**config.mk**
```make
export PLATFORM = asap7
export DESIGN_NAME = btn_debounce_strobe
export DESIGN_NICKNAME = d
export VERILOG_FILES = /design/src/rtl/btn_debounce_strobe_pkg.sv /design/src/rtl/tick_prescaler.sv /design/src/rtl/btn_debounce_strobe.sv
export SDC_FILE = /design/constraint.sdc
export NUM_CORES = 1
export LEC_CHECK = 0
export BUFFER_PORTS_ARGS = -buffer_cell BUFx4_ASAP7_75t_R
export CAP_MARGIN = 15
export CELL_PAD_IN_SITES_DETAIL_PLACEMENT = 0
export CELL_PAD_IN_SITES_GLOBAL_PLACEMENT = 2
export CORE_UTILIZATION = 38
export CORNER = BC
export CTS_CLUSTER_DIAMETER = 20
export CTS_CLUSTER_SIZE = 24
export DETAILED_ROUTE_END_ITERATION = 7
export PLACE_DENSITY = 0.87
export SYNTH_ARGS = -nofsm -noshare
export SYNTH_HDL_FRONTEND = slang
export SYNTH_SLANG_ARGS = --single-unit
```
**constraint.sdc**
```tcl
# times in ps, capacitances in fF
create_clock -name clk -period 230 [get_ports clk]
set_input_delay 46 -clock clk [delete_from_list [all_inputs] [get_ports clk]]
set_output_delay 46 -clock clk [all_outputs]
set_load 2 [all_outputs]
```
**src/rtl/btn_debounce_strobe_pkg.sv**
```systemverilog
// Shared definitions for the push-button conditioner: FSM state encodings,
// default parameter values and a small constant helper.
package btn_debounce_strobe_pkg;

  typedef enum logic [1:0] {
    RELEASED  = 2'd0,
    PRESSED   = 2'd1,
    REPEATING = 2'd2
  } btn_state_e;

  localparam int DEF_SYNC_STAGES  = 2;
  localparam int DEF_PRESCALE     = 1000;
  localparam int DEF_STABLE_TICKS = 8;
  localparam int DEF_REPEAT_DELAY = 64;
  localparam int DEF_REPEAT_RATE  = 16;

  function automatic int max_int(input int a, input int b);
    return (a > b) ? a : b;
  endfunction

endpackage

```
**src/rtl/tick_prescaler.sv**
```systemverilog
// Free-running divider: tick is high for one clk cycle out of every PRESCALE.
// Kept generic so later display stages can share it.
module tick_prescaler
  import btn_debounce_strobe_pkg::*;
#(
  parameter int PRESCALE = DEF_PRESCALE
) (
  input  logic clk,
  input  logic rst_n,
  output logic tick
);

  localparam int            CNT_W    = $clog2(PRESCALE);
  localparam logic [CNT_W-1:0] CNT_LAST = CNT_W'(PRESCALE - 1);

  logic [CNT_W-1:0] cnt;

  always_ff @(posedge clk or negedge rst_n) begin
    if (!rst_n) begin
      cnt <= '0;
    end else if (cnt == CNT_LAST) begin
      cnt <= '0;
    end else begin
      cnt <= cnt + 1'b1;
    end
  end

  assign tick = (cnt == CNT_LAST);

endmodule

```
**src/rtl/btn_debounce_strobe.sv**
```systemverilog
// Push-button conditioner feeding the count stage: synchronise, debounce on a
// prescaled sample tick, and emit registered press/release/increment strobes.
module btn_debounce_strobe
  import btn_debounce_strobe_pkg::*;
#(
  parameter int SYNC_STAGES  = DEF_SYNC_STAGES,
  parameter int PRESCALE     = DEF_PRESCALE,
  parameter int STABLE_TICKS = DEF_STABLE_TICKS,
  parameter int REPEAT_DELAY = DEF_REPEAT_DELAY,
  parameter int REPEAT_RATE  = DEF_REPEAT_RATE
) (
  input  logic clk,
  input  logic rst_n,
  input  logic btn_raw,
  input  logic repeat_en,
  output logic btn_level,
  output logic press_pulse,
  output logic release_pulse,
  output logic inc_strobe
);

  localparam int STAB_W = $clog2(STABLE_TICKS + 1);
  localparam int RPT_W  = $clog2(max_int(REPEAT_DELAY, REPEAT_RATE) + 1);

  localparam logic [STAB_W-1:0] STAB_LAST = STAB_W'(STABLE_TICKS - 1);
  localparam logic [RPT_W-1:0]  RPT_DELAY = RPT_W'(REPEAT_DELAY);
  localparam logic [RPT_W-1:0]  RPT_RATE  = RPT_W'(REPEAT_RATE);

  logic                   sample_tick;
  logic [SYNC_STAGES-1:0] sync_p;
  logic                   btn_sync;
  logic [STAB_W-1:0]      stab_cnt;
  logic                   differs;
  logic                   flip;
  logic                   rise;
  logic                   fall;

  btn_state_e             state_q;
  btn_state_e             state_d;
  logic [RPT_W-1:0]       rpt_cnt;
  logic [RPT_W-1:0]       rpt_d;
  logic [RPT_W-1:0]       rpt_sat;
  logic [RPT_W-1:0]       rpt_inc;
  logic                   inc_d;

  tick_prescaler #(
    .PRESCALE (PRESCALE)
  ) u_prescaler (
    .clk   (clk),
    .rst_n (rst_n),
    .tick  (sample_tick)
  );

  // Stage: input synchroniser
  always_ff @(posedge clk or negedge rst_n) begin
    if (!rst_n) begin
      sync_p <= '0;
    end else begin
      sync_p <= {sync_p[SYNC_STAGES-2:0], btn_raw};
    end
  end

  assign btn_sync = sync_p[SYNC_STAGES-1];

  // Stage: debounce; the level only moves after STABLE_TICKS differing samples in a row
  assign differs = sample_tick && (btn_sync != btn_level);
  assign flip    = differs && (stab_cnt == STAB_LAST);
  assign rise    = flip && !btn_level;
  assign fall    = flip &&  btn_level;

  always_ff @(posedge clk or negedge rst_n) begin
    if (!rst_n) begin
      stab_cnt  <= '0;
      btn_level <= 1'b0;
    end else if (sample_tick) begin
      if (!differs) begin
        stab_cnt <= '0;
      end else if (flip) begin
        stab_cnt  <= '0;
        btn_level <= ~btn_level;
      end else begin
        stab_cnt <= stab_cnt + 1'b1;
      end
    end
  end

  // Stage: press / auto-repeat FSM
  assign rpt_inc = rpt_cnt + 1'b1;
  assign rpt_sat = (rpt_cnt >= RPT_DELAY) ? RPT_DELAY : rpt_inc;

  always_comb begin
    state_d = state_q;
    rpt_d   = rpt_cnt;
    inc_d   = 1'b0;
    if (fall) begin
      // a release beats any repeat expiry landing on the same tick
      state_d = RELEASED;
      rpt_d   = '0;
    end else begin
      unique case (state_q)
        RELEASED: begin
          if (rise) begin
            state_d = PRESSED;
            rpt_d   = '0;
            inc_d   = 1'b1;
          end
        end
        PRESSED: begin
          if (sample_tick) begin
            rpt_d = rpt_sat;
            if ((rpt_sat == RPT_DELAY) && repeat_en) begin
              state_d = REPEATING;
              rpt_d   = '0;
              inc_d   = 1'b1;
            end
          end
        end
        REPEATING: begin
          if (!repeat_en) begin
            state_d = PRESSED;
            rpt_d   = '0;
          end else if (sample_tick) begin
            if (rpt_inc == RPT_RATE) begin
              rpt_d = '0;
              inc_d = 1'b1;
            end else begin
              rpt_d = rpt_inc;
            end
          end
        end
        default: begin
          state_d = RELEASED;
          rpt_d   = '0;
        end
      endcase
    end
  end

  always_ff @(posedge clk or negedge rst_n) begin
    if (!rst_n) begin
      state_q       <= RELEASED;
      rpt_cnt       <= '0;
      press_pulse   <= 1'b0;
      release_pulse <= 1'b0;
      inc_strobe    <= 1'b0;
    end else begin
      state_q       <= state_d;
      rpt_cnt       <= rpt_d;
      press_pulse   <= rise;
      release_pulse <= fall;
      inc_strobe    <= inc_d;
    end
  end

endmodule

```
==> reports/qor.csv, run 1 <==
stage,metric,value,unit
place,placedCellCount,260,
synth,synth-async-reset-ratio,1.00,
worst_setup_path,slowest_stage,DFFASRHQNx1,
synth,synth_top_area_share,0.473,
worst_setup_path,cp_max_fo,6,
cts,clk_latency,35,ps
synth,synth-seq-cells,29,
worst_setup_path,path_buf_inv,1,
layout,final_cell_count_no_fill,268,
global_routing,grt_max_degree,30,
routing,dr_wl_m3,215,um
timing,relSlewSlack,0.834,
floorplanning,initial_core_util,0.395,
layout,fin_nets,216,
routing,viasPerCell,6.11,
place,place_area,27.2,um^2
worst_setup_path,slowest_delay,45,ps
layout,final_cell_area,27.9,um^2
cts,cts_buffer_depth,2,
worst_setup_path,worst-setup-path-type,register to register,
routing,wl_per_cell,1.48,um
cts,root_buffer,BUFx2,
global_routing,grt_pass1_wl,680,um
worst_setup_path,end_kind,register,
synth,yosys-top-cells-area,"DFFASRHQNx1, AO21x1, INVx1, AND2x2, OR3x1",
worst_setup_path,cp.required,253,ps
timing,max_freq,4460,MHz
synth,synthSimpleGateAreaFrac,0.227,
power,p_per_area,8620,nW/um^2
worst_setup_path,crit_family,simple AND/OR/NAND/NOR gates,
synth,synth_top_cell_by_area,DFFASRHQNx1,
global_routing,globalRouteOverflowTotal,0,
place,place.gp.congestion,0.516,
global_routing,track_usage,0.0538,
routing,ant_nets,0,
timing,post-route-min-period,224,ps
synth,synthCells,164,
floorplanning,dieArea,96.4,um^2
synth,ys.warnings.count,1,
power,vdd_drop_max,2.28,mV
timing,hold_viol,0,
timing,period_share,0.975,
synth,synthTopCellsByCount,"DFFASRHQNx1, INVx1, AO21x1",
synth,avgSynthCellArea,0.142,um^2
place,dp_slack,3.57,ps
worst_setup_path,startpoint_type,register,
routing,drt_iter0_drc,25,
synth,synth.most_common_cell,DFFASRHQNx1,
layout,drive_gt1_frac,0.274,
timing,rsz0062_at_grt,false,
place,port-buffer-count,7,
synth,yosysUniqueCellTypes,26,
routing,finalWirelength,396,um
routing,vias,1638,
power,power.static_leakage,14.5,nW
cts,htree_levels,2,
layout,fin_util,0.475,
synth,synth_compound_area_frac,0.201,
cts,cts_buffers,5,
timing,slew_viol_final,0,
floorplanning,rows,28,
cts,cts_hold_buffers,0,
power,total_power,0.241,mW
floorplanning,fp.dieW,9.82,um
layout,syn2layout_area_growth,20.3,%
timing,setup_tns,0,ps
cts,tritoncts,built,
synth,synth_comb_area_leader,simple AND/OR/NAND/NOR gates,
synth,synth.cell_area,23.2,um^2
timing,hold_slack,12.6,ps
routing,drt_pass1_iterations,4,
timing,finalWorstSetupSlack,5.66,ps
floorplanning,core,58.8,um^2
run,drv_cap,0,
routing,m2_length,150,um
synth,synthFlopType,DFFASRHQNx1,
outcome,status,"complete, no violations",
layout,n_fill_cell,319,
worst_setup_path,path_cells,"OR3x2, OR4x1, OR5x1, BUFx3, AOI21x1, AND4x1, AO21x1",
synth,synth_xor_area_frac,0.0345,
timing,worstMarginPinSlew,53.1,ps
routing,drc,0,
worst_setup_path,critPathArrivalTime,247,ps
global_routing,grt_pass1_vias,1548,
min_path,holdCritPathClass,input port to register,
floorplanning,die_height,9.82,um
timing,fin_worst_skew,2.57,ps
synth,yosysSeqAreaShare,0.473,
floorplanning,boundaryPins,8,
place,dpl.hpwl,293,um
routing,route.m4.wl,23,um
cts,cts.sinks,29,
cts,cts.clk_slew.worst_paths,19,ps
synth,synth_fa_ha_area_frac,0,
timing,setup_viol,0,
layout,antenna_cells,0,
## cell type report
type	instances	area [um^2]	share of cell area
tap	56	1.63	0.0585
clock buffer	7	0.612	0.0219
timing repair buffer	18	1.68	0.0600
tie	29	1.27	0.0454
multi-input combinational	106	10.7	0.385
inverter	23	1.01	0.0360
sequential	29	11.0	0.394
## routing by layer
metal / part of all wire / GRT usage
M7: 0 / 0
M6: 0 / 0
M5: 0.018 / 0.0139
M4: 0.058 / 0.0187
M3: 0.54 / 0.117
M2: 0.38 / 0.111
## cells in the final DEF, fill, tap and decap left out, types with 7 or more instances in the layout
cell	instances
INVx1	23
BUFx3	11
OR3x1	11
OAI21x1	7
DFFASRHQNx1	29
BUFx4	7
AO21x1	16
AND2x2	11
AND3x1	9
NOR2x1	7
TIEHIx1	29
## timing repair
item                                    4_1_cts  5_1_grt
gates resized for setup                       0        1
endpoints found under the setup margin        0        6
setup buffers                                 0        1
## final timing paths
check	startpoint	cells past startpoint	to	slack [ps]
max	u_prescaler.cnt[2]	7	rpt_cnt[4]	6
max reg2reg	u_prescaler.cnt[2]	7	rpt_cnt[4]	6
max in group asynchronous	rst_n	1	u_prescaler.cnt[9]	197
min in group asynchronous	rst_n	1	release_pulse	17
min reg2reg	sync_p[0]	1	sync_p[1]	32
min	btn_raw	1	sync_p[0]	13
## where the power goes
group          switching [mW]  internal [mW]  leakage (nW)
combinational          0.0100        0.00293          11.1
sequential           0.000410          0.112          3.03
clock                  0.0610         0.0542         0.413
total                  0.0714          0.169          14.5
## sequential cells by signal, summed over array words and instances, names as in the netlist
name,count
btn_level,1
inc_strobe,1
press_pulse,1
release_pulse,1
rpt_cnt,7
stab_cnt,4
state_q,2
sync_p,2
u_prescaler.cnt,10
## logic make-up (layout without fill, tap and decap cells)
logic type | count (synthesis) | after routing
simple gates | 58 | 58
compound gates | 43 | 43
flops | 29 | 29
buf+inv | 28 | 48
xor+xnor | 5 | 5
other cells | 1 | 29
Note: power is estimated with default switching activity, not from simulation.
==> run 2: changes to the inputs <==
Settings changed: CORE_UTILIZATION 38 to 39, CTS_BUF_LIST set to BUFx8_ASAP7_75t_R, PLACE_DENSITY 0.87 to 0.89.
==> reports/qor.csv, run 2 (synthesized netlist as in run 1, its figures left out) <==
stage,metric,value,unit,change
timing,hold_slack,14.8,ps,+2.15 ps
routing,drc,0,,unchanged
routing,viasPerCell,6.01,,-1.7%
place,dpl.hpwl,290,um,-1.1%
layout,top_regs,"u_prescaler.cnt (10), rpt_cnt (7), stab_cnt (4)",,
cts,tritoncts,built,,
timing,hold_viol,0,,unchanged
place,place.gp.congestion,0.535,,+3.7%
cts,clk_latency,35,ps,about the same
global_routing,grt_max_degree,30,,unchanged
layout,layout_common_cells,"DFFASRHQNx1, TIEHIx1, INVx1",,
cts,cts_buffers,5,,unchanged
global_routing,track_usage,0.0529,,-0.000916
worst_setup_path,worst-setup-path-type,register to register,,
timing,max_freq,4550,MHz,+2.0%
global_routing,grt_pass1_wl,653,um,-4.0%
routing,drt_pass1_iterations,3,,-1
global_routing,grt_pass1_vias,1527,,-1.4%
place,port-buffer-count,7,,unchanged
timing,rsz0062_at_grt,false,,
timing,post-route-min-period,220,ps,-4.41 ps
global_routing,globalRouteOverflowTotal,0,,unchanged
floorplanning,dieArea,94.4,um^2,-2.0%
worst_setup_path,cp.required,252,ps,-2 ps
routing,wl_per_cell,1.47,um,-0.25%
floorplanning,die_height,9.72,um,-1.0%
layout,fin_nets,216,,unchanged
timing,fin_worst_skew,1.27,ps,-1.30 ps
power,p_per_area,11000,nW/um^2,+27%
timing,setup_tns,0,ps,unchanged
outcome,status,"complete, no violations",,
layout,syn2layout_area_growth,22.3,%,
floorplanning,rows,28,,unchanged
min_path,hold-path-cell-count,1,,unchanged
floorplanning,initial_core_util,0.401,,+0.00557
worst_setup_path,rr_worst_depth,7,,unchanged
layout,drive_gt1_frac,0.264,,-0.00943
power,power.static_leakage,15.0,nW,+3.2%
layout,n_fill_cell,306,,-4.1%
timing,period_share,0.956,,-0.0192
floorplanning,fp.dieW,9.72,um,-1.0%
floorplanning,core,58.0,um^2,-1.4%
cts,cts_resized,0,,unchanged
cts,cts_buffer_depth,2,,unchanged
worst_setup_path,end_kind,register,,
layout,regArea,11.0,um^2,unchanged
cts,htree_levels,2,,unchanged
timing,relSlewSlack,0.817,,-0.0167
routing,finalWirelength,395,um,-0.25%
run,drv_cap,0,,unchanged
floorplanning,boundaryPins,8,,unchanged
cts,root_buffer,BUFx8,,
layout,largest_reg_flops,10,,unchanged
routing,vias,1610,,-1.7%
worst_setup_path,cp_max_fo,5,,-1
cts,cts_hold_buffers,0,,unchanged
routing,route.m4.wl,19,um,-17%
worst_setup_path,startpoint_type,register,,
cts,cts_setup_buffers,0,,unchanged
routing,dr_wl_m3,215,um,unchanged
timing,worstMarginPinSlew,58.5,ps,+5.35 ps
power,vdd_drop_max,2.59,mV,+14%
timing,slew_viol_final,0,,unchanged
timing,setup_viol,0,,unchanged
routing,drt_iter0_drc,31,,+24%
cts,cts.sinks,29,,unchanged
worst_setup_path,critPathArrivalTime,241,ps,-6 ps
routing,ant_nets,0,,unchanged
min_path,holdCritPathClass,input port to register,,
layout,multiInputGateArea,10.7,um^2,-0.14%
layout,antenna_cells,0,,unchanged
cts,cts.clk_slew.worst_paths,10,ps,-9 ps
layout,top_register,u_prescaler.cnt,,
routing,m2_length,152,um,+1.3%
## run 2: where the power goes
group / switching (mW) / internal (mW)
sequential: 0.000394 / 0.114
combinational: 0.00997 / 0.00293
clock: 0.0660 / 0.118
total: 0.0764 / 0.235
## run 2: per-layer routing
layer | up-vias | track usage | share of wire
M1 | 631 | - | -
M2 | 918 | 0.109 | 0.38
M3 | 52 | 0.113 | 0.54
M4 | 9 | 0.0173 | 0.048
M5 | 0 | 0.0172 | 0.018
M6 | 0 | 0 | 0
M7 | - | 0 | 0
## run 2: stage by stage
| stage | std cells | power [mW] | worst slack, ps | utilization | area, um^2 |
|---|---|---|---|---|---|
| final | 268 | 0.311 | 10.1 | 0.490 | 28.4 |
| after global routing | 268 | 0.318 | 4.59 | 0.490 | 28.4 |
| after CTS | 268 | 0.314 | 10.8 | 0.490 | 28.4 |
| after detailed placement | 261 | 0.129 | 12.5 | 0.471 | 27.3 |
| after global placement | 261 | 0.129 | 13.9 | 0.471 | 27.3 |
| after floorplan | 192 | 0.123 | 1.63 | - | 24.5 |
## run 2: final cells by class
type,count,area share
well taps,56,0.0575
inverters,23,0.0354
repair buffers,18,0.0590
clock inverters,1,0.00154
multi-input cells,106,0.378
tie cells,29,0.0447
flip-flops and latches,29,0.387
clock buffers,6,0.0370
## run 2: critical path: stages, from the launching register on
cell and delay [ps]:
DFFASRHQNx1 45, OR3x2 29, OR4x1 27, OR5x1 35, BUFx3 17, AOI21x1 15, AND4x1 24, AO21x1 12
## run 2: path summary, 6_finish.rpt
kind	startpoint	endpoint	slack [ps]
setup / recovery	u_prescaler.cnt[2]	rpt_cnt[4]	10
hold / removal	btn_raw	sync_p[0]	15
setup reg to reg	u_prescaler.cnt[2]	rpt_cnt[4]	10
hold reg to reg	sync_p[0]	sync_p[1]	32
max in group asynchronous	rst_n	u_prescaler.cnt[4]	194
min in group asynchronous	rst_n	release_pulse	21
==> run 3: changes to the inputs <==
Settings changed: CORE_ASPECT_RATIO set to 2, REMOVE_ABC_BUFFERS set to 1.
==> reports/qor.csv, run 3 (synthesized netlist as in run 1, its figures left out) <==
stage,metric,value,unit,change
worst_setup_path,path_cells,"OR3x2, OR4x1, OR5x1, AO21x1, AO21x1, AO32x1",,
global_routing,grt_pass1_wl,649,um,-0.61%
routing,drt_iter0_drc,22,,-29%
global_routing,grt_max_degree,30,,unchanged
routing,dr_wl_m3,201,um,-6.5%
worst_setup_path,crit_path_frequent_cell,AO21x1,,
routing,m2_length,139,um,-8.6%
cts,cts.sinks,29,,unchanged
routing,viasPerCell,5.39,,-10%
timing,hold_viol,0,,unchanged
timing,fin_worst_skew,1.41,ps,+0.142 ps
floorplanning,fp.dieW,7.46,um,-23%
global_routing,grt_pass1_vias,1515,,-0.79%
routing,route.m4.wl,20,um,+5.3%
cts,cts_buffers,5,,unchanged
timing,relSlewSlack,0.832,,+0.0144
timing,worstMarginPinSlew,53.9,ps,-4.61 ps
routing,vias,1574,,-2.2%
routing,finalWirelength,372,um,-5.8%
power,total_power,0.311,mW,-0.24%
floorplanning,die_height,12.9,um,+33%
floorplanning,core,58.3,um^2,+0.60%
place,place.gp.congestion,0.489,,-8.6%
layout,syn2layout_area_growth,25.3,%,
cts,root_buffer,BUFx8,,
place,port-buffer-count,7,,unchanged
timing,period_share,0.963,,+0.00677
routing,ant_nets,0,,unchanged
cts,cts_buffer_depth,2,,unchanged
worst_setup_path,worst-setup-path-type,register to register,,
layout,largest_reg_flops,10,,unchanged
layout,n_fill_cell,336,,+9.8%
cts,cts_setup_buffers,0,,unchanged
layout,fin_nets,216,,unchanged
power,p_per_area,10700,nW/um^2,-2.6%
cts,cts_resized,0,,unchanged
worst_setup_path,reg2reg_slack,9,ps,-2 ps
worst_setup_path,end_kind,register,,
worst_setup_path,slowest_delay,45,ps,about the same
power,vdd_drop_max,7.35,mV,+180%
routing,drt_pass1_iterations,3,,unchanged
cts,tritoncts,built,,
layout,top_regs,"u_prescaler.cnt (10), rpt_cnt (7), stab_cnt (4)",,
min_path,holdCritPathClass,input port to register,,
worst_setup_path,slowest_stage,DFFASRHQNx1,,
cts,cts.clk_slew.worst_paths,10,ps,about the same
timing,post-route-min-period,221,ps,+1.56 ps
layout,top_register,u_prescaler.cnt,,
global_routing,track_usage,0.0507,,-0.00217
layout,antenna_cells,0,,unchanged
layout,final_cell_count_no_fill,292,,+9.0%
floorplanning,initial_core_util,0.398,,-0.00240
layout,final_cell_area,29.1,um^2,+2.5%
timing,max_freq,4510,MHz,-0.70%
run,drv_cap,0,,unchanged
layout,fin_util,0.499,,+0.00906
worst_setup_path,cp.required,260,ps,+9 ps
place,place_area,28.0,um^2,+2.6%
outcome,status,"complete, no violations",,
place,dpl.hpwl,279,um,-3.5%
power,power.static_leakage,15.0,nW,unchanged
layout,layout_common_cells,"DFFASRHQNx1, TIEHIx1, INVx1",,
layout,drive_gt1_frac,0.264,,unchanged
timing,setup_viol,0,,unchanged
floorplanning,rows,40,,+43%
routing,wl_per_cell,1.27,um,-14%
routing,drc,0,,unchanged
place,placedCellCount,285,,+9.2%
cts,htree_levels,2,,unchanged
routing,dr.max_layer_used,M5,,
cts,clk_latency,35,ps,about the same
global_routing,globalRouteOverflowTotal,0,,unchanged
floorplanning,dieArea,96.3,um^2,+2.0%
timing,rsz0062_at_grt,false,,
worst_setup_path,cp_max_fo,9,,+4
floorplanning,boundaryPins,8,,unchanged
worst_setup_path,critPathArrivalTime,252,ps,+10 ps
worst_setup_path,startpoint_type,register,,
timing,slew_viol_final,0,,unchanged
cts,cts_hold_buffers,0,,unchanged
run 3: cell counts in the layout (fill, tap and decap cells not counted):
No cell type changed its count.
run 3: path summary, 6_finish.rpt:
| kind | endpoint | cells past startpoint | from |
|---|---|---|---|
| worst max register to register | rpt_cnt[3] | 6 | u_prescaler.cnt[2] |
| min in group asynchronous | stab_cnt[1] | 1 | rst_n |
| worst min register to register | sync_p[1] | 1 | sync_p[0] |
| worst max-delay path | rpt_cnt[3] | 6 | u_prescaler.cnt[2] |
| max in group asynchronous | rpt_cnt[3] | 1 | rst_n |
| worst min-delay path | sync_p[0] | 1 | btn_raw |
run 3: layer usage:
layer,vias up,track usage
M1,631,-
M2,882,0.102
M3,52,0.111
M4,9,0.0142
M5,0,0.0204
M6,0,0
M7,-,0
run 3: power breakdown:
part | internal (mW) | switching [mW]
clock | 0.118 | 0.0654
combinational | 0.00293 | 0.00982
sequential | 0.114 | 0.000421
run 3: layout make-up:
type	instances	area, um^2	share of cell area
multi-input combinational	106	10.7	0.369
tap	80	2.33	0.0802
tie	29	1.27	0.0436
sequential	29	11.0	0.378
clock inverter	1	0.0437	0.00150
inverter	23	1.01	0.0346
clock buffer	6	1.05	0.0361
timing repair buffer	18	1.68	0.0576
run 3: through the flow:
| step | TNS, ps | worst slack, ps | hold WS [ps] |
|---|---|---|---|
| finish | 0 | 8.51 | 15.2 |
| detailed placement | 0 | 9.36 | 31.4 |
| floorplan | -3.04 | -0.945 | 29.1 |
| global placement | 0 | 12.0 | 31.4 |
| global route | 0 | 2.02 | 14.7 |
| CTS | 0 | 7.81 | 14.8 |
run 3: worst max-delay path, delay by kind of cell (launching register included):
kind / cells / cell delay (ps)
AO/OA/AOI/OAI: 3 / 78
AND/OR/NAND/NOR: 3 / 92
flip-flops: 1 / 45
